## config.mk

```make
export PLATFORM = ihp-sg13g2
export DESIGN_NAME = reg_write_arbiter
export DESIGN_NICKNAME = d
export VERILOG_FILES = /design/src/rtl/dlx_pkg.sv /design/src/rtl/reg_write_arbiter.sv
export SDC_FILE = /design/constraint.sdc
export NUM_CORES = 1
export LEC_CHECK = 0
export BUFFER_PORTS_ARGS = -buffer_cell sg13g2_buf_2
export CORE_UTILIZATION = 29
export DETAILED_ROUTE_END_ITERATION = 8
export GPL_TIMING_DRIVEN = 0
export PLACE_DENSITY = 0.51
export SLEW_MARGIN = 20
export SYNTH_ARGS = -nofsm -noshare
export SYNTH_HDL_FRONTEND = slang
export SYNTH_SLANG_ARGS = --single-unit
```

## constraint.sdc

```tcl
create_clock -name clk -period 1.3 [get_ports clk]
set_input_delay 0.26 -clock clk [delete_from_list [all_inputs] [get_ports clk]]
set_output_delay 0.26 -clock clk [all_outputs]
set_load 0.01 [all_outputs]
```

## src/rtl/dlx_pkg.sv

```systemverilog
// Shared DLX pipeline definitions: default datapath widths and the
// register-file write arbiter state encoding.
package dlx_pkg;

  localparam int unsigned DEF_DATA_WIDTH     = 32;
  localparam int unsigned DEF_REG_ADDR_WIDTH = 5;
  localparam int unsigned REG_ZERO           = 0;

  typedef enum logic [1:0] {
    ST_IDLE,
    ST_PEND,
    ST_STALL
  } arb_state_e;

endpackage

```

## src/rtl/reg_write_arbiter.sv

```systemverilog
// Shares the register-file write port between pipeline write-back (always wins)
// and the MDU, parking a losing MDU result in a one-entry slot.
module reg_write_arbiter
  import dlx_pkg::*;
#(
  parameter int unsigned DATA_WIDTH     = DEF_DATA_WIDTH,
  parameter int unsigned REG_ADDR_WIDTH = DEF_REG_ADDR_WIDTH,
  parameter int unsigned STARVE_LIMIT   = 4
) (
  input  logic                      clk,
  input  logic                      rst_n,
  input  logic                      pipe_w_reg_en_in,
  input  logic [REG_ADDR_WIDTH-1:0] pipe_w_reg_addr_in,
  input  logic [DATA_WIDTH-1:0]     pipe_reg_data_in,
  input  logic                      mdu_valid_in,
  input  logic [REG_ADDR_WIDTH-1:0] mdu_reg_addr_in,
  input  logic [DATA_WIDTH-1:0]     mdu_data_in,
  output logic                      mdu_ready_out,
  output logic                      rf_w_en_out,
  output logic [REG_ADDR_WIDTH-1:0] rf_w_addr_out,
  output logic [DATA_WIDTH-1:0]     rf_w_data_out,
  output logic                      stall_req_out,
  output logic                      pend_busy_out,
  output logic [REG_ADDR_WIDTH-1:0] pend_addr_out
);

  localparam int unsigned               CNT_W     = $clog2(STARVE_LIMIT + 1);
  localparam logic [CNT_W-1:0]          CNT_MAX   = CNT_W'(STARVE_LIMIT);
  localparam logic [REG_ADDR_WIDTH-1:0] ADDR_ZERO = REG_ADDR_WIDTH'(REG_ZERO);

  arb_state_e                state_q, state_d;
  logic [CNT_W-1:0]          cnt_q, cnt_d;
  logic [REG_ADDR_WIDTH-1:0] pend_addr_q, pend_addr_d;
  logic [DATA_WIDTH-1:0]     pend_data_q, pend_data_d;
  logic                      rf_en_d;
  logic [REG_ADDR_WIDTH-1:0] rf_addr_d;
  logic [DATA_WIDTH-1:0]     rf_data_d;
  logic                      stall_d;
  logic                      pipe_win;
  logic                      mdu_take;
  logic                      slot_grant;

  assign mdu_ready_out = (state_q == ST_IDLE);
  assign pend_busy_out = (state_q != ST_IDLE);
  assign pend_addr_out = pend_addr_q;

  // Writes to r0 never contend for the port and never occupy the slot.
  assign pipe_win   = pipe_w_reg_en_in && (pipe_w_reg_addr_in != ADDR_ZERO);
  assign mdu_take   = mdu_valid_in && mdu_ready_out && (mdu_reg_addr_in != ADDR_ZERO);
  assign slot_grant = pend_busy_out && !pipe_win;

  always_comb begin
    state_d     = state_q;
    cnt_d       = cnt_q;
    pend_addr_d = pend_addr_q;
    pend_data_d = pend_data_q;
    stall_d     = 1'b0;
    rf_en_d     = 1'b0;
    rf_addr_d   = '0;
    rf_data_d   = '0;

    if (pipe_win) begin
      rf_en_d   = 1'b1;
      rf_addr_d = pipe_w_reg_addr_in;
      rf_data_d = pipe_reg_data_in;
    end else if (slot_grant) begin
      rf_en_d   = 1'b1;
      rf_addr_d = pend_addr_q;
      rf_data_d = pend_data_q;
    end

    unique case (state_q)
      ST_IDLE: begin
        if (mdu_take) begin
          state_d     = ST_PEND;
          cnt_d       = '0;
          pend_addr_d = mdu_reg_addr_in;
          pend_data_d = mdu_data_in;
        end
      end
      ST_PEND: begin
        if (slot_grant) begin
          state_d     = ST_IDLE;
          cnt_d       = '0;
          pend_addr_d = '0;
        end else begin
          // Lost to the pipeline: count it, and stall once the limit is hit.
          if (cnt_q != CNT_MAX) cnt_d = cnt_q + 1'b1;
          if (cnt_d == CNT_MAX) begin
            state_d = ST_STALL;
            stall_d = 1'b1;
          end
        end
      end
      ST_STALL: begin
        if (slot_grant) begin
          state_d     = ST_IDLE;
          cnt_d       = '0;
          pend_addr_d = '0;
        end else begin
          stall_d = 1'b1;
        end
      end
      default: state_d = ST_IDLE;
    endcase
  end

  always_ff @(posedge clk or negedge rst_n) begin
    if (!rst_n) begin
      state_q       <= ST_IDLE;
      cnt_q         <= '0;
      pend_addr_q   <= '0;
      pend_data_q   <= '0;
      rf_w_en_out   <= 1'b0;
      rf_w_addr_out <= '0;
      rf_w_data_out <= '0;
      stall_req_out <= 1'b0;
    end else begin
      state_q       <= state_d;
      cnt_q         <= cnt_d;
      pend_addr_q   <= pend_addr_d;
      pend_data_q   <= pend_data_d;
      rf_w_en_out   <= rf_en_d;
      rf_w_addr_out <= rf_addr_d;
      rf_w_data_out <= rf_data_d;
      stall_req_out <= stall_d;
    end
  end

endmodule

```

==> metrics.txt, run 1 <==
CP Class reg -> out; final wirelength 14350 um; Die X 182.2 um; Top Ports 124; Final GP Congestion 0.5524; CTS H-tree lvls 4; Crit path required time 1.04 ns; DP HPWL 11500 um; Design Area, Final 8606 um^2; Clock Root Buffer buf_8; Pwr Density 935.2 nW/um^2; outcome finished with violations; initial antenna violation count 0; Max-Cap Viols 0; clock sinks 81; HP Start pipe_reg_data_in[9]; TAP cells 0; Reg clk slew, reported paths 0.03 ns; RSZ-0062 raised after global routing false; Post-DP Area 7620 um^2; fin crit period 1.240 ns; Pleak 0.8432 uW; CP Max Fanout 8; worst hold path type in -> reg; pin count of the biggest net entering global routing 17; syn nets 379; crit path cell chain buf_16 > or2_2 > buf_16 > buf_8 > buf_8; Syn Area/Cell 20.89 um^2; number of cell rows 38; startpoint type of the worst setup path flip-flop; GR Overflow Total 0; Finished Layout Cells 487; Pre-antenna DRT Iters 4; failing checks fanout limit; final hold violation count 0; number of global-route vias before repair 2958; Clock Latency Late Sink 0.29 ns; max-slew violation count 0; max-fanout violation count 1; via-per-instance ratio 5.407; CORE AREA 21100 um^2; Worst EP arrival 0.98 ns; Initial DRC Count 87; layout cell share with drive strength beyond 1 0.3285; Netlist Area Pre-Place 6287 um^2; Critical Path Source state_q[0]$_DFFE_PN0P_; Hold-fix buffers, CTS 0; n_diodes 0; Mapped Cells 301; yosys warns 1; Max Fclk 806.7 MHz; total track usage 0.05961; CTS Buffer Depth 2; number of fill cells 1314; worst-margin pin slew 0.2620 ns; Seq/Total Area, Yosys 0.6312; post-synthesis register bit count 81; # setup viols final 0; R2R Path Start state_q[0]$_DFFE_PN0P_; remaining antenna violation count after routing 0; placed instance count 454; vias 2633; DRC Markers 0; Peak VDD IR 12.93 mV; commonest non-fill, non-tap cells in the layout buf_2, dfrbpq_1, nand2_1; worst relative slew slack 0.8955; DIE HEIGHT 182.2 um; commonest non-fill, non-tap cell in the layout buf_2; wire per inst 29.46 um; Starting Density 0.2980; Period Utilization, post-route 0.9536; Synth-to-Final Area Change 36.88%; Setup crit end kind primary output; CTS Buf Count 17; Worst path max stage delay 0.22 ns; Die ar. 33210 um^2; Synth cell types 24; first-pass GRT wire length 21390 um; IO buf count 123; clk_skew 0.005792 ns; Top FF cell, synth dfrbpq_1; CTS tree done; layout net count 552; highest-delay cell along the critical path dfrbpq_2
-- Yosys cell counts, types with 3 or more instances --
cell type | n | area (um^2)
a21o_1 | 5 | 63.50
a21oi_1 | 12 | 108.9
a221oi_1 | 6 | 87.09
buf_1 | 10 | 72.58
buf_16 | 3 | 136.1
dfrbpq_1 | 81 | 3968
inv_1 | 8 | 43.55
mux2_1 | 33 | 598.8
nand2_1 | 79 | 573.4
nand2b_1 | 3 | 27.22
nor2_1 | 5 | 36.29
o21ai_1 | 38 | 344.7
-- critical path: cells and delay by family (launching register included) --
family	cells	cell delay, ns
and+or+nand+nor	1	0.15
DFF	1	0.22
buffers and inverters	4	0.32
-- worst paths after layout --
kind / endpoint / depth (start not counted) / slack [ns]
setup reg to reg: pend_data_q[20]$_DFFE_PN0P_ / 9 / 0.11
min in group asynchronous: state_q[0]$_DFFE_PN0P_ / 2 / 0.34
max in group asynchronous: rf_w_data_out[19]$_DFF_PN0_ / 5 / 0.16
setup / recovery: pend_busy_out / 5 / 0.06
hold reg to reg: rf_w_data_out[9]$_DFF_PN0_ / 2 / 0.29
hold / removal: rf_w_data_out[9]$_DFF_PN0_ / 3 / 0.13
-- metal layers --
layer | track usage | wire [um] | up-vias
Metal1 | - | - | 1444
Metal3 | 0.1011 | 6809 | 8
Metal2 | 0.1414 | 7508 | 1181
Metal5 | 0 | 0 | -
Metal4 | 0 | 27 | 0
-- state kept, by name (all words and copies together), names as in the netlist --
| signal | flops |
|---|---|
| rf_w_en_out | 1 |
| pend_addr_out | 5 |
| rf_w_addr_out | 5 |
| pend_data_q | 32 |
| cnt_q | 3 |
| state_q | 2 |
| rf_w_data_out | 32 |
| stall_req_out | 1 |
-- final cells by class --
type,count,area (um^2),area share
flip-flops and latches,81,3970,0.4613
multi-input cells,194,1987,0.2309
repair buffers,156,1506,0.1750
clock buffers,17,749.3,0.08708
plain buffers,15,257.6,0.02994
clock inverters,15,81.65,0.009488
inverters,9,54.43,0.006325
-- where the power goes --
| part | switching, uW | internal [uW] |
|---|---|---|
| combinational | 501 | 649 |
| clock | 846 | 1870 |
| sequential | 152 | 4030 |
-- what timing repair did --
item                       4_1_cts  5_1_grt
setup buffers                    2        1
cloned                           0        0
pin swaps                        1        0
gates resized for setup         19        5
setup endpoints to repair       65       30
-- cell families after synthesis --
logic type / count (synthesis) / synth area share
AND/OR/NAND/NOR: 100 / 0.1244
multiplexers: 33 / 0.09524
AO/OA/AOI/OAI: 61 / 0.09610
flip-flops: 81 / 0.6312
buffers and inverters: 26 / 0.05310
-- metrics by stage --
stage,TNS [ns],utilization,power (uW),hold slack (ns),setup slack [ns]
after floorplan,0,-,4785,0.2718,0.2956
after global placement,-18.12,0.3509,5220,0.2819,-0.2477
after detailed placement,-17.50,0.3612,5275,0.2821,-0.3972
after CTS,0,0.4066,8120,0.1075,0.001027
after global routing,0,0.4079,8356,0.1013,0.008442
final,0,0.4079,8048,0.1250,0.06038
Power figures use the tool's default switching activity.
==> inputs of run 2 (changes only) <==
--- a/config.mk
+++ b/config.mk
@@ -6,10 +6,13 @@
 export NUM_CORES = 1
 export LEC_CHECK = 0
 export BUFFER_PORTS_ARGS = -buffer_cell sg13g2_buf_2
+export CELL_PAD_IN_SITES_DETAIL_PLACEMENT = 0
+export CELL_PAD_IN_SITES_GLOBAL_PLACEMENT = 2
+export CORE_ASPECT_RATIO = 1.5
 export CORE_UTILIZATION = 29
 export DETAILED_ROUTE_END_ITERATION = 8
 export GPL_TIMING_DRIVEN = 0
-export PLACE_DENSITY = 0.51
+export PLACE_DENSITY = 0.7
 export SLEW_MARGIN = 20
 export SYNTH_ARGS = -nofsm -noshare
 export SYNTH_HDL_FRONTEND = slang
==> run 2 against run 1 <==
  * The run still ends with fanout limit unresolved
  * Final area up 0.46%
  * Core utilization down 0.073 points
  * Clock-buffer cell count unchanged
  * Routed wire length up 2.4%
  * Critical path type unchanged
  * Largest cell class unchanged
  * Largest power group unchanged
==> metrics.txt, run 2 (synthesis results as in run 1) <==
outcome finished with violations (unchanged); failing checks fanout limit (unchanged); worst relative slew slack 0.9029 (was 0.8955); worst hold path type in -> reg (unchanged); CTS H-tree lvls 4 (unchanged); multi-input logic area 1985 um^2 (was 1987 um^2); Setup crit end kind primary output (unchanged); crit path cell chain or2_1 > buf_16 > buf_16 > buf_16 > buf_16 (was buf_16 > or2_2 > buf_16 > buf_8 > buf_8); Top Ports 124 (unchanged); highest-delay cell along the critical path dfrbpq_2 (unchanged); Finished Layout Cells 491 (was 487); worst-margin pin slew 0.2436 ns (was 0.2620 ns); TAP cells 0 (unchanged); Clock Latency Late Sink 0.29 ns (about the same); Peak VDD IR 12.28 mV (was 12.93 mV); CP dominant cell by count buf_16; layout cell share with drive strength beyond 1 0.3259 (was 0.3285); Pwr Density 933.7 nW/um^2 (was 935.2 nW/um^2); remaining antenna violation count after routing 0 (unchanged); Pleak 0.8532 uW (was 0.8432 uW); setup TNS 0 ns (unchanged); CTS Buf Count 17 (unchanged); CTS tree done (unchanged); largest registers pend_data_q (32), rf_w_data_out (32) (unchanged); CP bufs+invs 4 (unchanged); Starting Density 0.2961 (was 0.2980); Synth-to-Final Area Change 37.52% (was 36.88%); Max Fclk 819.6 MHz (was 806.7 MHz); Hold-fix buffers, CTS 0 (unchanged); Worst EP arrival 0.96 ns (was 0.98 ns); layout net count 556 (was 552); max-fanout violation count 1 (unchanged); DP HPWL 11700 um (was 11500 um); number of cell rows 47 (was 38); pin count of the biggest net entering global routing 17 (unchanged); wire per inst 29.93 um (was 29.46 um); final hold violation count 0 (unchanged); IO buf count 123 (unchanged); Clock Root Buffer buf_8 (unchanged); Max-Cap Viols 0 (unchanged); number of fill cells 1298 (was 1314); via-per-instance ratio 5.462 (was 5.407); clock sinks 81 (unchanged); CP Class reg -> out (unchanged); startpoint type of the worst setup path flip-flop (unchanged); RSZ-0062 raised after global routing false (unchanged); Die ar. 33420 um^2 (was 33210 um^2); register area 3972 um^2 (was 3970 um^2); first-pass GRT wire length 21660 um (was 21390 um); # setup viols final 0 (unchanged); Pre-antenna DRT Iters 4 (unchanged); Die X 155.2 um (was 182.2 um); DIE HEIGHT 215.3 um (was 182.2 um); n_diodes 0 (unchanged); Final GP Congestion 0.4867 (was 0.5524); clk_skew 0.002961 ns (was 0.005792 ns); vias 2682 (was 2633); Initial DRC Count 75 (was 87); fin crit period 1.220 ns (was 1.240 ns); commonest non-fill, non-tap cells in the layout buf_2, nand2_1, dfrbpq_1 (was buf_2, dfrbpq_1, nand2_1); CORE AREA 21230 um^2 (was 21100 um^2); CTS Buffer Depth 2 (unchanged); Reg clk slew, reported paths 0.03 ns (about the same); Worst path max stage delay 0.19 ns (was 0.22 ns); commonest non-fill, non-tap cell in the layout buf_2 (unchanged); total track usage 0.06180 (was 0.05961); total power 8073 uW (was 8048 uW); Crit path max-delay family buffers and inverters (unchanged); max-slew violation count 0 (unchanged); GR Overflow Total 0 (unchanged); number of global-route vias before repair 2878 (was 2958); DRC Markers 0 (unchanged); Crit path required time 1.04 ns (about the same); placed instance count 453 (was 454); initial antenna violation count 0 (unchanged); Period Utilization, post-route 0.9385 (was 0.9536); CP Max Fanout 4 (was 8); final wirelength 14700 um (was 14350 um)
[run 2: final cells by class]
type	count	share of cell area
flip-flops and latches	81	0.4594
clock inverters	15	0.009444
plain buffers	15	0.03232
inverters	9	0.006296
repair buffers	160	0.1763
clock buffers	17	0.08667
multi-input cells	194	0.2296
[run 2: repair_timing]
action,in CTS,in global routing
setup buffers,7,2
pin swaps,1,1
resized for setup,25,3
endpoints found under the setup margin,73,51
[run 2: where the power goes]
| group | switching (uW) | internal [uW] |
|---|---|---|
| Combinational | 530 | 667 |
| Clock | 839 | 1870 |
| Sequential | 136 | 4030 |
| Total | 1510 | 6570 |
[run 2: metrics by stage]
stage	hold slack [ns]	instance area, um^2	util	setup WS (ns)
global route	0.1005	8646	0.4072	0.01749
global placement	0.2800	7403	0.3486	-0.2828
finish	0.1253	8646	0.4072	0.07990
CTS	0.09583	8695	0.4095	-0.02653
floorplan	0.2718	6287	-	0.2956
detailed placement	0.2800	7613	0.3585	-0.4721
[run 2: layer usage]
layer	global-route usage	vias to the layer above	routed length (um)
Metal3	0.08669	20	5790
Metal1	-	1454	-
Metal4	0	0	63
Metal5	0	-	0
Metal2	0.1704	1208	8841
[run 2: final timing paths]
check	start	to	slack, ns	cells past startpoint
worst max-delay path	state_q[0]$_DFFE_PN0P_	pend_busy_out	0.08	5
worst min-delay path	pipe_reg_data_in[24]	rf_w_data_out[24]$_DFF_PN0_	0.13	3
worst max register to register	state_q[0]$_DFFE_PN0P_	pend_data_q[21]$_DFFE_PN0P_	0.13	8
worst min register to register	pend_data_q[20]$_DFFE_PN0P_	rf_w_data_out[20]$_DFF_PN0_	0.29	2
max in group asynchronous	rst_n	pend_data_q[16]$_DFFE_PN0P_	0.20	5
min in group asynchronous	rst_n	state_q[1]$_DFFE_PN0P_	0.34	2
[run 2: tightest hold or removal path: cells and delay by family]
family / cells / cell delay [ns]
buffers and inverters: 1 / 0.06
AO/OA/AOI/OAI: 1 / 0.04
AND/OR/NAND/NOR: 1 / 0.03
==> inputs of run 3 (changes only) <==
--- a/config.mk
+++ b/config.mk
@@ -6,7 +6,7 @@
 export NUM_CORES = 1
 export LEC_CHECK = 0
 export BUFFER_PORTS_ARGS = -buffer_cell sg13g2_buf_2
-export CELL_PAD_IN_SITES_DETAIL_PLACEMENT = 0
+export CELL_PAD_IN_SITES_DETAIL_PLACEMENT = 1
 export CELL_PAD_IN_SITES_GLOBAL_PLACEMENT = 2
 export CORE_ASPECT_RATIO = 1.5
 export CORE_UTILIZATION = 29
==> run 3 against run 2 <==
  * The flow still finishes with violations (fanout limit)
  * Setup slack lost 0.079 ns
  * Sequential power is essentially flat
  * Final area grew 0.15%
  * Critical endpoint unchanged
  * Largest power group unchanged
==> metrics.txt, run 3 (synthesis results as in run 1) <==
outcome finished with violations (unchanged); failing checks fanout limit (unchanged); commonest non-fill, non-tap cell in the layout buf_2 (unchanged); worst setup margin 0.0007708 ns (was 0.07990 ns); n_diodes 0 (unchanged); crit path cell chain buf_8 > or2_1 > buf_8 > buf_16 > buf_16 > buf_16 > buf_8 (was or2_1 > buf_16 > buf_16 > buf_16 > buf_16); number of global-route vias before repair 3030 (was 2878); Worst EP arrival 1.04 ns (was 0.96 ns); highest-delay cell along the critical path dfrbpq_2 (unchanged); CP Class reg -> out (unchanged); TAP cells 0 (unchanged); Clock Root Buffer buf_8 (unchanged); CTS Buffer Depth 2 (unchanged); max-fanout violation count 1 (unchanged); Reg clk slew, reported paths 0.03 ns (about the same); Pleak 0.8141 uW (was 0.8532 uW); RSZ-0062 raised after global routing true (was false); DR WL Metal3 5827 um (was 5790 um); CP Max Fanout 8 (was 4); Max-Cap Viols 0 (unchanged); Pre-antenna DRT Iters 6 (was 4); layout net count 554 (was 556); Top Ports 124 (unchanged); largest registers pend_data_q (32), rf_w_data_out (32) (unchanged); DIE HEIGHT 215.3 um (unchanged); Period Utilization, post-route 0.9994 (was 0.9385); Pwr Density 935.0 nW/um^2 (was 933.7 nW/um^2); Die ar. 33420 um^2 (unchanged); clk_skew 0.002293 ns (was 0.002961 ns); Initial DRC Count 92 (was 75); Crit path required time 1.04 ns (about the same); GR Overflow Total 0 (unchanged); max-slew violation count 0 (unchanged); Final GP Congestion 0.4867 (unchanged); Peak VDD IR 9.204 mV (was 12.28 mV); final hold violation count 0 (unchanged); CTS H-tree lvls 4 (unchanged); CTS Buf Count 17 (unchanged); initial antenna violation count 0 (unchanged); Max Fclk 769.7 MHz (was 819.6 MHz); clock sinks 81 (unchanged); worst relative slew slack 0.9001 (was 0.9029); Die X 155.2 um (unchanged); pin count of the biggest net entering global routing 17 (unchanged); Setup crit end kind primary output (unchanged); Worst R2R Setup Slack 0.05 ns (was 0.13 ns); Clock Latency Late Sink 0.29 ns (about the same); commonest non-fill, non-tap cells in the layout buf_2, nand2_1, dfrbpq_1 (unchanged); Worst path max stage delay 0.19 ns (about the same); worst-margin pin slew 0.2504 ns (was 0.2436 ns); DRC Markers 0 (unchanged); fin crit period 1.299 ns (was 1.220 ns); total track usage 0.06395 (was 0.06180); DP HPWL 12260 um (was 11700 um); first-pass GRT wire length 22690 um (was 21660 um); startpoint type of the worst setup path flip-flop (unchanged); Post-Route Hold Slack 0.1227 ns (was 0.1253 ns); HP Start pipe_reg_data_in[24] (unchanged); Synth-to-Final Area Change 37.72% (was 37.52%); cell count of the worst hold path 3 (unchanged); path depth of the worst reg2reg path 9 (was 8); worst hold path type in -> reg (unchanged); IO buf count 123 (unchanged); WHS Endpoint rf_w_data_out[24]$_DFF_PN0_ (unchanged); CTS tree done (unchanged); FF-to-FF End pend_addr_out[4]$_DFFE_PN0P_ (was pend_data_q[21]$_DFFE_PN0P_); Metal4 Wirelength 74 um (was 63 um); Starting Density 0.2961 (unchanged); vias 2699 (was 2682); number of cell rows 47 (unchanged); wire per inst 31.27 um (was 29.93 um); remaining antenna violation count after routing 0 (unchanged); CORE AREA 21230 um^2 (unchanged); via-per-instance ratio 5.519 (was 5.462); R2R Path Start state_q[0]$_DFFE_PN0P_ (unchanged); Hold-fix buffers, CTS 0 (unchanged); layout cell share with drive strength beyond 1 0.3333 (was 0.3259); WL Metal2 9389 um (was 8841 um); Place WS -0.4835 ns (was -0.4721 ns); final wirelength 15290 um (was 14700 um); # setup viols final 0 (unchanged); total power 8095 uW (was 8073 uW)
-- run 3: changes by cell type in the layout (fill, tap and decap cells not counted), sizes merged --
cell,before,now
buf,192,190
-- run 3: worst max-delay path, delay by kind of cell, from the launching register on --
family | cells | cell delay, ns
flip-flops | 1 | 0.19
buffers and inverters | 6 | 0.43
AND/OR/NAND/NOR | 1 | 0.11
-- run 3: area by class of cell --
class | instances | area [um^2]
fillers | 1432 | 12580
flip-flops and latches | 81 | 3972
clock inverters | 15 | 81.65
clock buffers | 17 | 749.3
inverters | 9 | 54.43
repair buffers | 157 | 1513
plain buffers | 16 | 303.0
multi-input cells | 194 | 1985
-- run 3: layer usage --
metal   part of all wire  track usage  up-vias
Metal5                 0            0        -
Metal3              0.38      0.08784       11
Metal2              0.61       0.1787     1239
Metal1                 -            -     1449
Metal4            0.0048            0        0
-- run 3: timing repair --
action                     in CTS  in global routing
setup endpoints to repair      73                 36
setup buffers                   5                  0
gates cloned                    0                  0
pin swaps                       1                  0
gates resized for setup        25                  5
-- run 3: through the flow --
| stage | instances | cell area [um^2] | util | TNS [ns] |
|---|---|---|---|---|
| 5_1_grt | 489 | 8658 | 0.4078 | -0.2356 |
| 3_3_place_gp | 424 | 7403 | 0.3486 | -19.94 |
| 4_1_cts | 489 | 8635 | 0.4066 | -0.02702 |
| 6_report | 489 | 8658 | 0.4078 | 0 |
| 3_5_place_dp | 453 | 7613 | 0.3585 | -23.02 |
| 2_1_floorplan | 301 | 6287 | - | 0 |
-- run 3: worst max path at each step --
stage	endpoint	start	slack, ns
2_1_floorplan	pend_data_q[0]$_DFFE_PN0P_	state_q[0]$_DFFE_PN0P_	0.30
3_3_place_gp	rf_w_data_out[9]$_DFF_PN0_	rst_n	-0.28
3_5_place_dp	pend_data_q[8]$_DFFE_PN0P_	state_q[0]$_DFFE_PN0P_	-0.48
4_1_cts	pend_busy_out	state_q[0]$_DFFE_PN0P_	-0.03
5_1_grt	pend_busy_out	state_q[0]$_DFFE_PN0P_	-0.05
6_report	pend_busy_out	state_q[0]$_DFFE_PN0P_	0.0008
-- run 3: power breakdown --
group	internal, uW	switching, uW	total [uW]
Sequential	4030	139	4170
Clock	1870	841	2720
Combinational	681	534	1210
Total	6580	1510	8100
